--- src/rtl/lsu_dmem_ctrl_if.sv ---
// rtl/lsu_dmem_ctrl_if.sv - dmem request/response channel between the LSU and the memory port
// Request and response both carry a mem_pkt_t {mtype, addr, len, data}; mtype 1 = WRITE, 0 = READ.
interface lsu_dmem_ctrl_if #(
   parameter int N_BITS = 32
);
   typedef struct packed {
      logic              mtype;
      logic [N_BITS-1:0] addr;
      logic [1:0]        len;
      logic [N_BITS-1:0] data;
   } mem_pkt_t;

   logic     req_vld;
   logic     req_rdy;
   mem_pkt_t req;
   logic     rsp_vld;
   logic     rsp_rdy;
   mem_pkt_t rsp;

   modport master (
      output req_vld,
      input  req_rdy,
      output req,
      input  rsp_vld,
      output rsp_rdy,
      input  rsp
   );

   modport slave (
      input  req_vld,
      output req_rdy,
      input  req,
      output rsp_vld,
      input  rsp_rdy,
      output rsp
   );
endinterface

--- src/rtl/lsu_dmem_ctrl.sv ---
// rtl/lsu_dmem_ctrl.sv - load/store unit: one dmem op in flight, load data alignment/extension
// IDLE -> REQ -> RSP -> DONE; misaligned accesses skip straight to DONE without touching dmem.
module lsu_dmem_ctrl #(
   parameter int N_BITS         = 32,
   parameter bit STORE_WAIT_RSP = 1'b1
) (
   input  logic              clk,
   input  logic              rst,
   input  logic              x_mem_vld,
   input  logic              x_mem_we,
   input  logic [2:0]        x_mem_funct3,
   input  logic [N_BITS-1:0] x_addr,
   input  logic [N_BITS-1:0] x_st_data,
   output logic              stall,
   output logic              m_done,
   output logic [N_BITS-1:0] m_ld_data,
   output logic              m_misaligned,
   lsu_dmem_ctrl_if.master   dmem
);

   typedef enum logic [1:0] {IDLE, REQ, RSP, DONE} state_t;

   state_t     state;
   logic       we_q;
   logic [2:0] f3_q;
   logic       x_misaligned;
   logic       unused_rsp;

   // funct3[1] set means word class, which also absorbs the reserved encodings 011/110/111
   function automatic logic [1:0] size_len(input logic [2:0] f3);
      if (f3[1])      return 2'd0;
      else if (f3[0]) return 2'd2;
      else            return 2'd1;
   endfunction

   function automatic logic [N_BITS-1:0] size_mask(input logic [2:0] f3, input logic [N_BITS-1:0] d);
      if (f3[1])      return d;
      else if (f3[0]) return {{(N_BITS-16){1'b0}}, d[15:0]};
      else            return {{(N_BITS-8){1'b0}}, d[7:0]};
   endfunction

   function automatic logic [N_BITS-1:0] extend(input logic [2:0] f3, input logic [N_BITS-1:0] d);
      if (f3[1])      return d;
      else if (f3[0]) return {{(N_BITS-16){~f3[2] & d[15]}}, d[15:0]};
      else            return {{(N_BITS-8){~f3[2] & d[7]}}, d[7:0]};
   endfunction

   always_comb begin
      x_misaligned = 1'b0;
      if (x_mem_funct3[1])      x_misaligned = |x_addr[1:0];
      else if (x_mem_funct3[0]) x_misaligned = x_addr[0];
   end

   assign stall      = (state == REQ) | (state == RSP) | ((state == IDLE) & x_mem_vld);
   assign unused_rsp = ^{dmem.rsp.mtype, dmem.rsp.addr, dmem.rsp.len};

   always_ff @(posedge clk) begin
      if (rst) begin
         state        <= IDLE;
         we_q         <= 1'b0;
         f3_q         <= 3'd0;
         m_done       <= 1'b0;
         m_ld_data    <= '0;
         m_misaligned <= 1'b0;
         dmem.req_vld <= 1'b0;
         dmem.req     <= '0;
         dmem.rsp_rdy <= 1'b0;
      end else begin
         case (state)
            IDLE: begin
               if (x_mem_vld) begin
                  if (x_misaligned) begin
                     m_done       <= 1'b1;
                     m_misaligned <= 1'b1;
                     m_ld_data    <= '0;
                     state        <= DONE;
                  end else begin
                     we_q            <= x_mem_we;
                     f3_q            <= x_mem_funct3;
                     dmem.req_vld    <= 1'b1;
                     dmem.req.mtype  <= x_mem_we;
                     dmem.req.addr   <= x_addr;
                     dmem.req.len    <= size_len(x_mem_funct3);
                     dmem.req.data   <= x_mem_we ? size_mask(x_mem_funct3, x_st_data) : '0;
                     state           <= REQ;
                  end
               end
            end
            REQ: begin
               if (dmem.req_rdy) begin
                  dmem.req_vld <= 1'b0;
                  if (we_q && !STORE_WAIT_RSP) begin
                     m_done    <= 1'b1;
                     m_ld_data <= '0;
                     state     <= DONE;
                  end else begin
                     dmem.rsp_rdy <= 1'b1;
                     state        <= RSP;
                  end
               end
            end
            RSP: begin
               if (dmem.rsp_vld) begin
                  dmem.rsp_rdy <= 1'b0;
                  m_done       <= 1'b1;
                  m_ld_data    <= we_q ? '0 : extend(f3_q, dmem.rsp.data);
                  state        <= DONE;
               end
            end
            DONE: begin
               // x_mem_vld seen here still belongs to the op just finished
               m_done       <= 1'b0;
               m_misaligned <= 1'b0;
               state        <= IDLE;
            end
            default: state <= IDLE;
         endcase
      end
   end

endmodule

--- src/flat_wrapper.sv ---
// flat-port wrapper written by rule: the top's interface ports become plain ports
module lsu_dmem_ctrl_flat 
#(
   parameter int N_BITS         = 32,
   parameter bit STORE_WAIT_RSP = 1'b1
)
  (clk, rst, x_mem_vld, x_mem_we, x_mem_funct3, x_addr, x_st_data, stall, m_done, m_ld_data, m_misaligned, dmem_req_vld, dmem_req_rdy, dmem_req, dmem_rsp_vld, dmem_rsp_rdy, dmem_rsp);
  lsu_dmem_ctrl_if #(.N_BITS(N_BITS)) dmem_i ();
  input  logic clk;
  input  logic rst;
  input  logic x_mem_vld;
  input  logic x_mem_we;
  input  logic [2:0] x_mem_funct3;
  input  logic [N_BITS-1:0] x_addr;
  input  logic [N_BITS-1:0] x_st_data;
  output logic stall;
  output logic m_done;
  output logic [N_BITS-1:0] m_ld_data;
  output logic m_misaligned;
  output wire logic [$bits(dmem_i.req_vld)-1:0] dmem_req_vld;
  input wire logic [$bits(dmem_i.req_rdy)-1:0] dmem_req_rdy;
  output wire logic [$bits(dmem_i.req)-1:0] dmem_req;
  input wire logic [$bits(dmem_i.rsp_vld)-1:0] dmem_rsp_vld;
  output wire logic [$bits(dmem_i.rsp_rdy)-1:0] dmem_rsp_rdy;
  input wire logic [$bits(dmem_i.rsp)-1:0] dmem_rsp;
  assign dmem_req_vld = dmem_i.req_vld;
  assign dmem_i.req_rdy = dmem_req_rdy;
  assign dmem_req = dmem_i.req;
  assign dmem_i.rsp_vld = dmem_rsp_vld;
  assign dmem_rsp_rdy = dmem_i.rsp_rdy;
  assign dmem_i.rsp = dmem_rsp;
  lsu_dmem_ctrl #(.N_BITS(N_BITS), .STORE_WAIT_RSP(STORE_WAIT_RSP)) u_core (.clk(clk), .rst(rst), .x_mem_vld(x_mem_vld), .x_mem_we(x_mem_we), .x_mem_funct3(x_mem_funct3), .x_addr(x_addr), .x_st_data(x_st_data), .stall(stall), .m_done(m_done), .m_ld_data(m_ld_data), .m_misaligned(m_misaligned), .dmem(dmem_i));
endmodule
--- config.mk ---
export PLATFORM = asap7
export DESIGN_NAME = lsu_dmem_ctrl_flat
export DESIGN_NICKNAME = d
export VERILOG_FILES = /design/src/rtl/lsu_dmem_ctrl_if.sv /design/src/rtl/lsu_dmem_ctrl.sv /design/src/flat_wrapper.sv
export SDC_FILE = /design/constraint.sdc
export NUM_CORES = 1
export LEC_CHECK = 0
export CAP_MARGIN = 30
export CELL_PAD_IN_SITES_DETAIL_PLACEMENT = 1
export CELL_PAD_IN_SITES_GLOBAL_PLACEMENT = 2
export CORE_MARGIN = 2.5
export CORE_UTILIZATION = 38
export CORNER = BC
export CTS_BUF_LIST = BUFx4_ASAP7_75t_R BUFx8_ASAP7_75t_R
export CTS_CLUSTER_DIAMETER = 15
export CTS_CLUSTER_SIZE = 30
export DETAILED_ROUTE_END_ITERATION = 16
export DONT_BUFFER_PORTS = 1
export GPL_TIMING_DRIVEN = 1
export HOLD_SLACK_MARGIN = 15.0
export PLACE_DENSITY = 0.8
export SLEW_MARGIN = 20
export SYNTH_ARGS = -nofsm -noshare
export SYNTH_HDL_FRONTEND = slang
export SYNTH_SLANG_ARGS = --single-unit
--- constraint.sdc ---
# times in ps, capacitances in fF
create_clock -name clk -period 242 [get_ports clk]
set_clock_uncertainty 10 [all_clocks]
set_input_delay 36.3 -clock clk [delete_from_list [all_inputs] [get_ports clk]]
set_output_delay 36.3 -clock clk [all_outputs]
set_load 5 [all_outputs]
# Yosys cells after proc, flatten, opt, wreduce, memory -nomap -nowiden
# Cells that the tools add are included.
# Widths: inputs -> output; s select.
# totals
ff_bits	108
in_bits	140
wordCells	71
# classes
n_eq_ne	8
mux	31
n_bitwise	7
reduce_logical	14
# ops
op	count
$mux 32	8
$pmux 32 s2	1
$mux 16	1
$mux 2	6
$reduce_and 3->1	4
$reduce_and 4->1	3
$mux 1	10
$ne 2x2->1 const B	4
$pmux 2 s4	1
$reduce_bool 2->1	4
$pmux 1 s2	3
$eq 2x2->1 const B	2
$and 1x1->1	3
$pmux 1 s3	1
$reduce_bool 3->1	1
$eq 2x1->1 const B	1
$logic_not 2->1	1
$ne 2x1->1 const B	1
$not 1->1	2
$or 1x1->1	2
$reduce_or 2->1	1

# Depth between registers and ports, before layout
# Gate-level depths: netlist (run 1).
# logic_depth
ltp_word	7
ltp_mapped	7

# Worst setup path before layout (run 1)
# No wires, ideal clock.
# synth_path
kind	register -> register
from	register u_core.state[0]
to	register u_core.m_ld_data[16]
setup_ps	15.1
arrival_ps	183.8
setup_slack_ps	33.1
path_stages_with_launch	7
n_path_buf	3
path_cell_list	DFFHQNx1 -> BUFx3 -> AND4x1 -> AND4x1 -> BUFx3 -> BUFx4f -> OA31x2
# synth_between
elab_chain_cells	3
# synth_lines
item	line	text
start: declaration	lsu_dmem_ctrl.sv:23	state_t state;
start signal: assignment	lsu_dmem_ctrl.sv:59	state <= IDLE;
start signal: assignment	lsu_dmem_ctrl.sv:76	state <= DONE;
start signal: assignment	lsu_dmem_ctrl.sv:85	state <= REQ;
$eq 2x2->1 / $logic_not 2->1 (equally long branches)	lsu_dmem_ctrl.sv:69	case (state)
$ne 2x2->1 (no line), or another cell as far along	--	
$reduce_and 4->1 (no line)	--	
end signal: assignment	lsu_dmem_ctrl.sv:106	m_ld_data <= we_q ? '0 : extend(f3_q, dmem.rsp.data);
end: declaration	lsu_dmem_ctrl.sv:16	output logic [N_BITS-1:0] m_ld_data,
# Parallel ways exist; a longest one is shown, timed or not.
# A chain may end at the register's enable or synchronous reset.

# Final worst setup path (run 1)
# layout_path
from	register u_core.state[1]
to	register u_core.m_ld_data[18]
# The elaborated chain is that of the path after synthesis.

==> results of run 1 <==
[routing by layer]
| layer | track usage, % | vias to the layer above | part of all wire [%] |
|---|---|---|---|
| M7 | 0 | - | 0 |
| M6 | 0 | 0 | 0 |
| M5 | 4.25 | 0 | 6.7 |
| M4 | 6.37 | 129 | 15 |
| M3 | 13.5 | 385 | 47 |
| M2 | 12.5 | 3114 | 31 |
| M1 | - | 2286 | - |
[power groups by stage]
| stage | clock network, mW | registers, mW | logic, mW |
|---|---|---|---|
| finish | 0.349 | 0.748 | 0.364 |
| global route | 0.369 | 0.750 | 0.379 |
| CTS | 0.351 | 0.748 | 0.308 |
| floorplan | 0 | 0.773 | 0.251 |
| global placement | 0 | 0.777 | 0.259 |
| detailed placement | 0 | 0.777 | 0.262 |
[worst max-delay path: cells and delay by family, from the launching register on]
family,cells,cell delay [ps]
flip-flops,1,50
AND/OR/NAND/NOR,2,84
buffers and inverters,4,60
AO/OA/AOI/OAI,1,19
[state kept, by name, summed over array words and instances, names as in the netlist]
register,cells
u_core.f3_q,3
u_core.dmem.rsp_rdy,1
u_core.dmem.req,67
u_core.m_done,1
u_core.dmem.req_vld,1
u_core.state,2
u_core.m_misaligned,1
u_core.m_ld_data,32
[placed cells by master (no fill, tap or decap)]
master    count
AND2x2       25
AND3x1       36
AND4x1        2
AND5x1        2
AO21x1       37
AO32x1       16
AOI21x1       2
AOI221x1      1
BUFx2       277
BUFx3        12
BUFx4         9
BUFx6f        2
BUFx8         1
DFFHQNx1    107
DFFHQNx2      1
INVx1       109
INVx3         3
INVx4         2
NAND2x1      11
NAND3x1       1
NOR2x1       25
OA211x2      40
OA21x2       31
OA31x2       16
OAI21x1       1
OR2x2        31
OR3x1         5
OR4x1         1
[final timing paths]
path	start	end	slack, ps	depth (start not counted)
max reg2reg	u_core.state[1]	u_core.m_ld_data[18]	8	7
max	u_core.state[1]	u_core.m_ld_data[18]	8	7
min reg2reg	u_core.dmem.req[32]	u_core.dmem.req[32]	46	3
min	dmem_rsp[7]	u_core.m_ld_data[7]	2	3
[timing repair]
item	in CTS	in global routing
setup buffers	1	0
endpoints found under the setup margin	1	0
hold buffers	126	151
gates resized for setup	1	0
hold endpoints to repair	107	74
[cell families after synthesis]
| logic type | Yosys count | share of synthesized area [%] |
|---|---|---|
| simple gates | 139 | 17.9 |
| compound gates | 144 | 24.7 |
| buf+inv | 150 | 11.6 |
| flops | 108 | 45.8 |
[cell type report]
cell class	instances	area, um^2
clock inverter	4	0.321
inverter	110	4.84
multi-input combinational	283	29.3
tap	98	2.86
fill	1291	85.7
clock buffer	10	1.09
sequential	108	31.5
timing repair buffer	291	21.5
==> metrics.txt, run 1 <==
CP peak stage delay=58 ps; combinational fraction of design power=approximately 25%; Synth top cells by count=109 x INVx1, 108 x DFFHQNx1, 40 x OA211x2, 37 x AO21x1, 36 x AND3x1; GRT Util Overall=7.36%; sequential area share after synthesis=45.8%; clock sink count=about 110; antenna-violating nets left=0; Final Hold Fails=0; drt pass-1 iters=4; pin slew with the least headroom to its limit=129 ps; Net Switching=about 460 uW; top-count cell post-synth=INVx1; synthesized flop and latch total=108; post-route setup TNS=0 ps; DP Area=between 60 and 70 um^2; initial core utilization=between 30 and 40%; vias per cell=6.54; fin nets=943; internal power=1.01 mW; Worst slew margin=59.7%; die height=roughly 18 um; Routed WL per cell=2.69 um; number of port buffers=0; CTS root buf=BUFx4; Synth async-reset ratio=0%; Final period util=96.8%; part of the power in registers=51.2%; gpl congestion=about 0.54; hold slack final=2.29 ps; Final setup viols=0; CTS Buffer Depth=2; Syn Nets=between 600 and 700; pwr/cell area=approximately 16000 nW/um^2; Yosys cell types=25; DP Wirelength=1.48 mm; Switching Fraction=31.1%; vias in the first global route=roughly 5300; global-route wire length before repair=3.10 mm; Setup Slack @ Placement=29.0 ps; top post-synthesis cells by area=DFFHQNx1 46%, INVx1 6.9%, OA211x2 6.8%, OA31x2 5.1%, AO21x1 4.7%; Yosys top cell by area=DFFHQNx1; Crit path arrival time=267 ps; startpoint types=flip-flop; non-filler cells, final=904; share of layout cells above drive strength 1=55.8%; Clock Latency Late Sink=50 ps; die area=approximately 340 um^2; unrepaired setup endpoints after global routing=false; Clock transition at path regs=23 ps; Max VDD drop=3900 uV; largest net degree at the start of global routing=43; WL M4=359 um; 1st-iter DRT viols=106; M2 WL=~760 um; CP cell instances=BUFx3, INVx3, AND5x1, AND2x2, BUFx2, OA31x2, BUFx2; Gate Count Post-Synth=541; Clock power frac=around a quarter; final core occ=51.6%; status=finished, final reports clean; PnR worst setup slack=7.64 ps; Critical-path top delay cell=AND5x1; core area=approximately 180 um^2; row cnt=49; Worst path most repeated cell=BUFx2; Leak=a little over 60 nW; Slew Limit Fails=0; Die Width=~18 um; mapped cell area=68.8 um^2; Power Total=approximately 1.5 mW; ys flop type=DFFHQNx1; CTS tree=built; H-Tree Depth=3; Antenna Cells=0; maxcap violations=0; Post-Layout Inst Area=between 90 and 100 um^2; Post-route DRC=0; critical path class=reg -> reg; Worst Path Max Fanout=16; HP Class=in -> reg; Syn. warnings=1; CTS buffer count=9; crit path capture type=flip-flop; fmax=4270 MHz; synthesis-to-layout area growth=33.0%; syn_area_per_cell=0.127 um^2; CP required=approximately 270 ps; Period minus WS final=234 ps; final WL=2.43 mm; via count=5914; total gr overflow=0; placed insts=612; share of the synthesized area in the top cell type=45.8%; Top-Level Pins=244; M3 WL=1.15 mm
Note: power is estimated with default switching activity, not from simulation.
==> run 2, diff against run 1 <==
--- a/config.mk
+++ b/config.mk
@@ -19,7 +19,9 @@
 export GPL_TIMING_DRIVEN = 1
 export HOLD_SLACK_MARGIN = 15.0
 export PLACE_DENSITY = 0.8
+export REMOVE_ABC_BUFFERS = 1
 export SLEW_MARGIN = 20
 export SYNTH_ARGS = -nofsm -noshare
 export SYNTH_HDL_FRONTEND = slang
 export SYNTH_SLANG_ARGS = --single-unit
+export TNS_END_PERCENT = 5
==> run 2 against run 1 <==
Against the previous run:
- first-iteration DRC count shrank 11%
- via count shrank 0.95%
- setup slack lost 4.7 ps
- die area is the same
==> metrics.txt, run 2 (synthesis gave the netlist of run 1 again) <==
Post-Layout Inst Area=92.3 um^2 (+0.89%); CP cell instances=BUFx3, NAND3x1, AOI21x1, BUFx6f, AND3x1, BUFx2, AO21x1, BUFx2; initial core utilization=38.8% (unchanged); Antenna Cells=0 (unchanged); DP Area=69.9 um^2 (+0.17%); 1st-iter DRT viols=94 (-11%); Clock Latency Late Sink=50 ps (about the same); core area=177 um^2 (unchanged); maxcap violations=0 (unchanged); CTS Buffer Depth=2 (unchanged); largest net degree at the start of global routing=57 (+33%); most common cell after layout, fill and taps aside=BUFx2; CP required=275 ps (about the same); Clock transition at path regs=24 ps (about the same); unrepaired setup endpoints after global routing=false; Post-route DRC=0 (unchanged); Routed WL per cell=2.57 um (-4.4%); Top delay family on crit path=buffers and inverters; fmax=4180 MHz (-2.0%); most frequent cells in the layout=281 x BUFx2, 109 x INVx1, 107 x DFFHQNx1; synthesis-to-layout area growth=34.2%; row cnt=49 (unchanged); HP Class=in -> reg; Largest regs=u_core.dmem.req (67), u_core.m_ld_data (32), u_core.f3_q (3); GRT Util Overall=7.20% (-0.17 points); H-Tree Depth=3 (unchanged); fillers=1285 (-0.46%); Largest Register=u_core.dmem.req; Crit path arrival time=272 ps (+5 ps); via count=5858 (-0.95%); Slew Limit Fails=0 (unchanged); post-route setup TNS=0 ps (unchanged); gpl congestion=0.532 (-0.82%); final WL=2.34 mm (-3.8%); Final Hold Fails=0 (unchanged); number of port buffers=0 (unchanged); Top-Level Pins=244 (unchanged); antenna-violating nets left=0 (unchanged); crit path buf inv count=4 (unchanged); clock sink count=108 (unchanged); crit path capture type=flip-flop; vias per cell=6.44 (-1.6%); Worst path most repeated cell=BUFx2; die area=341 um^2 (unchanged); status=finished, final reports clean; Critical-path top delay cell=DFFHQNx1; Period minus WS final=239 ps (+4.71 ps); critical path class=reg -> reg; startpoint types=flip-flop; DP Wirelength=1.46 mm (-1.4%); fin nets=947 (+0.42%); CTS root buf=BUFx4; share of layout cells above drive strength 1=56.2% (+0.33 points); Max VDD drop=5040 uV (+29%); slack of the worst reg-to-reg path=3 ps (-5 ps); vias in the first global route=5173 (-1.6%); Final setup viols=0 (unchanged); global-route wire length before repair=3.01 mm (-2.8%); die height=18.5 um (unchanged); Final period util=98.8% (+1.9 points); total gr overflow=0 (unchanged); drt pass-1 iters=4 (unchanged); CP peak stage delay=53 ps (-5 ps); Worst slew margin=62.2% (+2.5 points); Die Width=18.5 um (unchanged); Worst Path Max Fanout=54 (+38); Leak=61.9 nW (+0.92%); CTS buffer count=9 (unchanged); pin slew with the least headroom to its limit=121 ps (-8.04 ps); CTS tree=built; Largest register FFs=67 (unchanged); pwr/cell area=16100 nW/um^2 (+0.61%)
[run 2: changes by cell type in the layout (fill, tap and decap cells not counted), sizes merged]
| cell | change |
|---|---|
| BUF | +5 |
| CKINVDC | +1 |
[run 2: routing by layer]
| metal | share of wire (%) | routed length, um | global-route usage [%] |
|---|---|---|---|
| M3 | 46 | 1070 | 13.3 |
| M7 | 0 | 0 | 0 |
| M4 | 15 | 356 | 6.29 |
| M6 | 0 | 0 | 0 |
| M2 | 31 | 729 | 12.1 |
| M5 | 7.8 | 182 | 3.99 |
[run 2: timing repair]
action                     4_1_cts  5_1_grt
resized for setup                1        0
hold endpoints to repair       107       73
setup endpoints to repair        1        0
setup buffers                    1        0
hold buffers                   129      152
[run 2: power breakdown]
part           switching (mW)  internal, mW  total [mW]
Sequential             0.0184         0.730       0.748
Clock                   0.238         0.132       0.369
Combinational           0.204         0.161       0.366
Total                   0.461          1.02        1.48
[run 2: area by class of cell]
cell class	instances	area (um^2)	area share (%)
Multi-Input combinational cell	283	29.3	31.8
Clock inverter	5	0.627	0.679
Timing Repair Buffer	295	21.9	23.8
Tap cell	98	2.86	3.10
Sequential cell	108	31.5	34.1
Inverter	110	4.84	5.24
Clock buffer	11	1.20	1.30
[run 2: final timing paths]
path / start / cells after the start / end
hold / removal: dmem_rsp[7] / 3 / u_core.m_ld_data[7]
hold reg to reg: u_core.dmem.req[33] / 3 / u_core.dmem.req[33]
setup / recovery: u_core.state[1] / 8 / u_core.dmem.req[22]
setup reg to reg: u_core.state[1] / 8 / u_core.dmem.req[22]
[run 2: worst reg2reg max path: cells and delay by family (launching register included)]
kind,cells,stage delay (ps)
AO/OA/AOI/OAI,2,28
buffers and inverters,4,72
flip-flops,1,53
AND/OR/NAND/NOR,2,69
[run 2: per-stage QoR]
| stage | power [mW] | util (%) | std cells | setup WS (ps) | hold WS, ps |
|---|---|---|---|---|---|
| floorplan | 1.00 | - | 501 | -53.8 | 21.0 |
| global placement | 1.04 | 39.4 | 612 | 31.6 | 27.6 |
| detailed placement | 1.04 | 39.4 | 612 | 28.6 | 27.7 |
| CTS | 1.43 | 45.8 | 758 | 12.6 | -15.6 |
| global route | 1.53 | 52.1 | 910 | 4.83 | -0.284 |
| finish | 1.48 | 52.1 | 910 | 2.92 | 2.60 |
==> run 3, diff against run 2 <==
--- a/config.mk
+++ b/config.mk
@@ -8,7 +8,7 @@
 export CAP_MARGIN = 30
 export CELL_PAD_IN_SITES_DETAIL_PLACEMENT = 1
 export CELL_PAD_IN_SITES_GLOBAL_PLACEMENT = 2
-export CORE_MARGIN = 2.5
+export CORE_MARGIN = 1.5
 export CORE_UTILIZATION = 38
 export CORNER = BC
 export CTS_BUF_LIST = BUFx4_ASAP7_75t_R BUFx8_ASAP7_75t_R
@@ -16,6 +16,7 @@
 export CTS_CLUSTER_SIZE = 30
 export DETAILED_ROUTE_END_ITERATION = 16
 export DONT_BUFFER_PORTS = 1
+export GPL_ROUTABILITY_DRIVEN = 0
 export GPL_TIMING_DRIVEN = 1
 export HOLD_SLACK_MARGIN = 15.0
 export PLACE_DENSITY = 0.8
==> run 3 against run 2 <==
Against the previous run:
- global-route usage is 1.4 points higher
- fmax is 3.8% higher
- combinational power hardly changed
- routed wire length is 5.4% lower
- setup slack better by 8.7 ps
- total power is 0.36% lower
- largest power group unchanged
==> metrics.txt, run 3 (synthesis gave the netlist of run 1 again) <==
Switching Fraction=32.1% (+1.1 points); Final setup viols=0 (unchanged); final core occ=52.1% (about the same); Power Total=1.48 mW (-0.36%); fin nets=949 (+0.21%); internal power=1.00 mW (-1.9%); 1st-iter DRT viols=142 (+51%); GRT Util Overall=8.56% (+1.4 points); Max VDD drop=3970 uV (-21%); pwr/cell area=16000 nW/um^2 (-0.46%); Post-route DRC=0 (unchanged); clock sink count=108 (unchanged); Top delay family on crit path=flip-flops; drt pass-1 iters=3 (-1); global-route wire length before repair=2.88 mm (-4.4%); largest net degree at the start of global routing=40 (-30%); row cnt=49 (unchanged); CP peak stage delay=58 ps (+5 ps); HP Class=in -> reg; Period minus WS final=230 ps (-8.75 ps); most common cell after layout, fill and taps aside=BUFx2; critical path class=reg -> reg; die area=271 um^2 (-21%); CTS tree=built; Largest regs=u_core.dmem.req (67), u_core.m_ld_data (32), u_core.f3_q (3); CP cell instances=NAND3x1, AOI21x1, BUFx3, AND3x1, BUFx2, AO21x1, BUFx2; Antenna Cells=0 (unchanged); hold slack final=2.20 ps (-0.397 ps); total gr overflow=0 (unchanged); core area=177 um^2 (unchanged); vias in the first global route=5192 (+0.37%); combinational fraction of design power=24.8% (+0.2 points); Crit path arrival time=264 ps (-8 ps); CP required=276 ps (about the same); Clock transition at path regs=24 ps (about the same); crit path buf inv count=3 (-1); part of the power in registers=50.8% (+0.4 points); PnR worst setup slack=11.7 ps (+8.75 ps); Largest Register=u_core.dmem.req; fmax=4340 MHz (+3.8%); Leak=62.3 nW (+0.61%); Slew Limit Fails=0 (unchanged); initial core utilization=38.8% (unchanged); number of port buffers=0 (unchanged); Clock Latency Late Sink=50 ps (about the same); final WL=2.22 mm (-5.4%); Critical-path top delay cell=DFFHQNx2; Worst path most repeated cell=BUFx2; Final Hold Fails=0 (unchanged); synthesis-to-layout area growth=34.3% (about the same); Setup Slack @ Placement=25.7 ps (-2.90 ps); CTS Buffer Depth=2 (unchanged); Final period util=95.2% (-3.6 points); Worst slew margin=57.4% (-4.9 points); antenna-violating nets left=0 (unchanged); Clock power frac=24.4% (-0.5 points); maxcap violations=0 (unchanged); Die Width=16.5 um (-11%); vias per cell=6.53 (+1.5%); die height=16.5 um (-11%); Worst Path Max Fanout=39 (-28%); via count=5957 (+1.7%); Largest register FFs=67 (unchanged); Top-Level Pins=244 (unchanged); CTS root buf=BUFx4; H-Tree Depth=3 (unchanged); CTS buffer count=9 (unchanged); crit path capture type=flip-flop; Routed WL per cell=2.43 um (-5.6%); status=finished, final reports clean; Net Switching=475 uW (+3.1%); DP Wirelength=1.29 mm (-12%); most frequent cells in the layout=282 x BUFx2, 109 x INVx1, 106 x DFFHQNx1; pin slew with the least headroom to its limit=136 ps (+15.6 ps); unrepaired setup endpoints after global routing=false; startpoint types=flip-flop; share of layout cells above drive strength 1=56.5% (+0.35 points)
==> run 3: cell count changes in the layout (fill, tap and decap cells not counted), sizes merged <==
cell,change
INV,+3
CKINVDC,-1
==> run 3: area by class of cell <==
class	count	area, um^2
Sequential cell	108	31.5
Fill cell	1304	84.8
Tap cell	98	2.86
Clock buffer	9	0.919
Clock inverter	7	0.627
Timing Repair Buffer	297	22.3
Multi-Input combinational cell	283	29.3
Inverter	110	4.84
==> run 3: worst register-to-register path, stage by stage (launching register included) <==
cell	delay, ps
DFFHQNx2	58
NAND3x1	17
AOI21x1	15
BUFx3	30
AND3x1	55
BUFx2	14
AO21x1	12
BUFx2	14
==> run 3: timing repair <==
item,in CTS,in global routing
hold endpoints to repair,107,74
pin swaps,0,0
hold buffers,129,153
setup endpoints to repair,1,2
setup buffers,0,0
gates resized for setup,1,4
==> run 3: stage by stage <==
| step | cells | TNS, ps | cell area, um^2 |
|---|---|---|---|
| global placement | 614 | 0 | 70.2 |
| global route | 912 | 0 | 92.4 |
| CTS | 759 | 0 | 81.2 |
| floorplan | 501 | -3893 | 65.7 |
| detailed placement | 614 | 0 | 70.2 |
| finish | 912 | 0 | 92.4 |
==> run 3: power by group through the flow <==
stage	clock, mW	combinational (mW)	sequential (mW)
after floorplan	0	0.229	0.776
after global placement	0	0.262	0.777
after detailed placement	0	0.265	0.777
after CTS	0.365	0.308	0.750
after global routing	0.381	0.381	0.753
final	0.361	0.366	0.751
==> run 3: metal layers <==
layer,wire length (um),track usage [%],up-vias
M7,0,0,-
M6,0,0,0
M5,179,4.52,0
M4,290,5.19,136
M3,1010,16.1,409
M2,730,16.5,3112
M1,-,-,2300
==> run 3: worst paths after layout <==
check	from	end	slack (ps)	depth (start not counted)
setup / recovery	u_core.state[1]	u_core.dmem.req[24]	12	7
hold / removal	dmem_rsp[3]	u_core.m_ld_data[3]	2	3
setup reg to reg	u_core.state[1]	u_core.dmem.req[24]	12	7
hold reg to reg	u_core.dmem.req[32]	u_core.dmem.req[32]	47	3
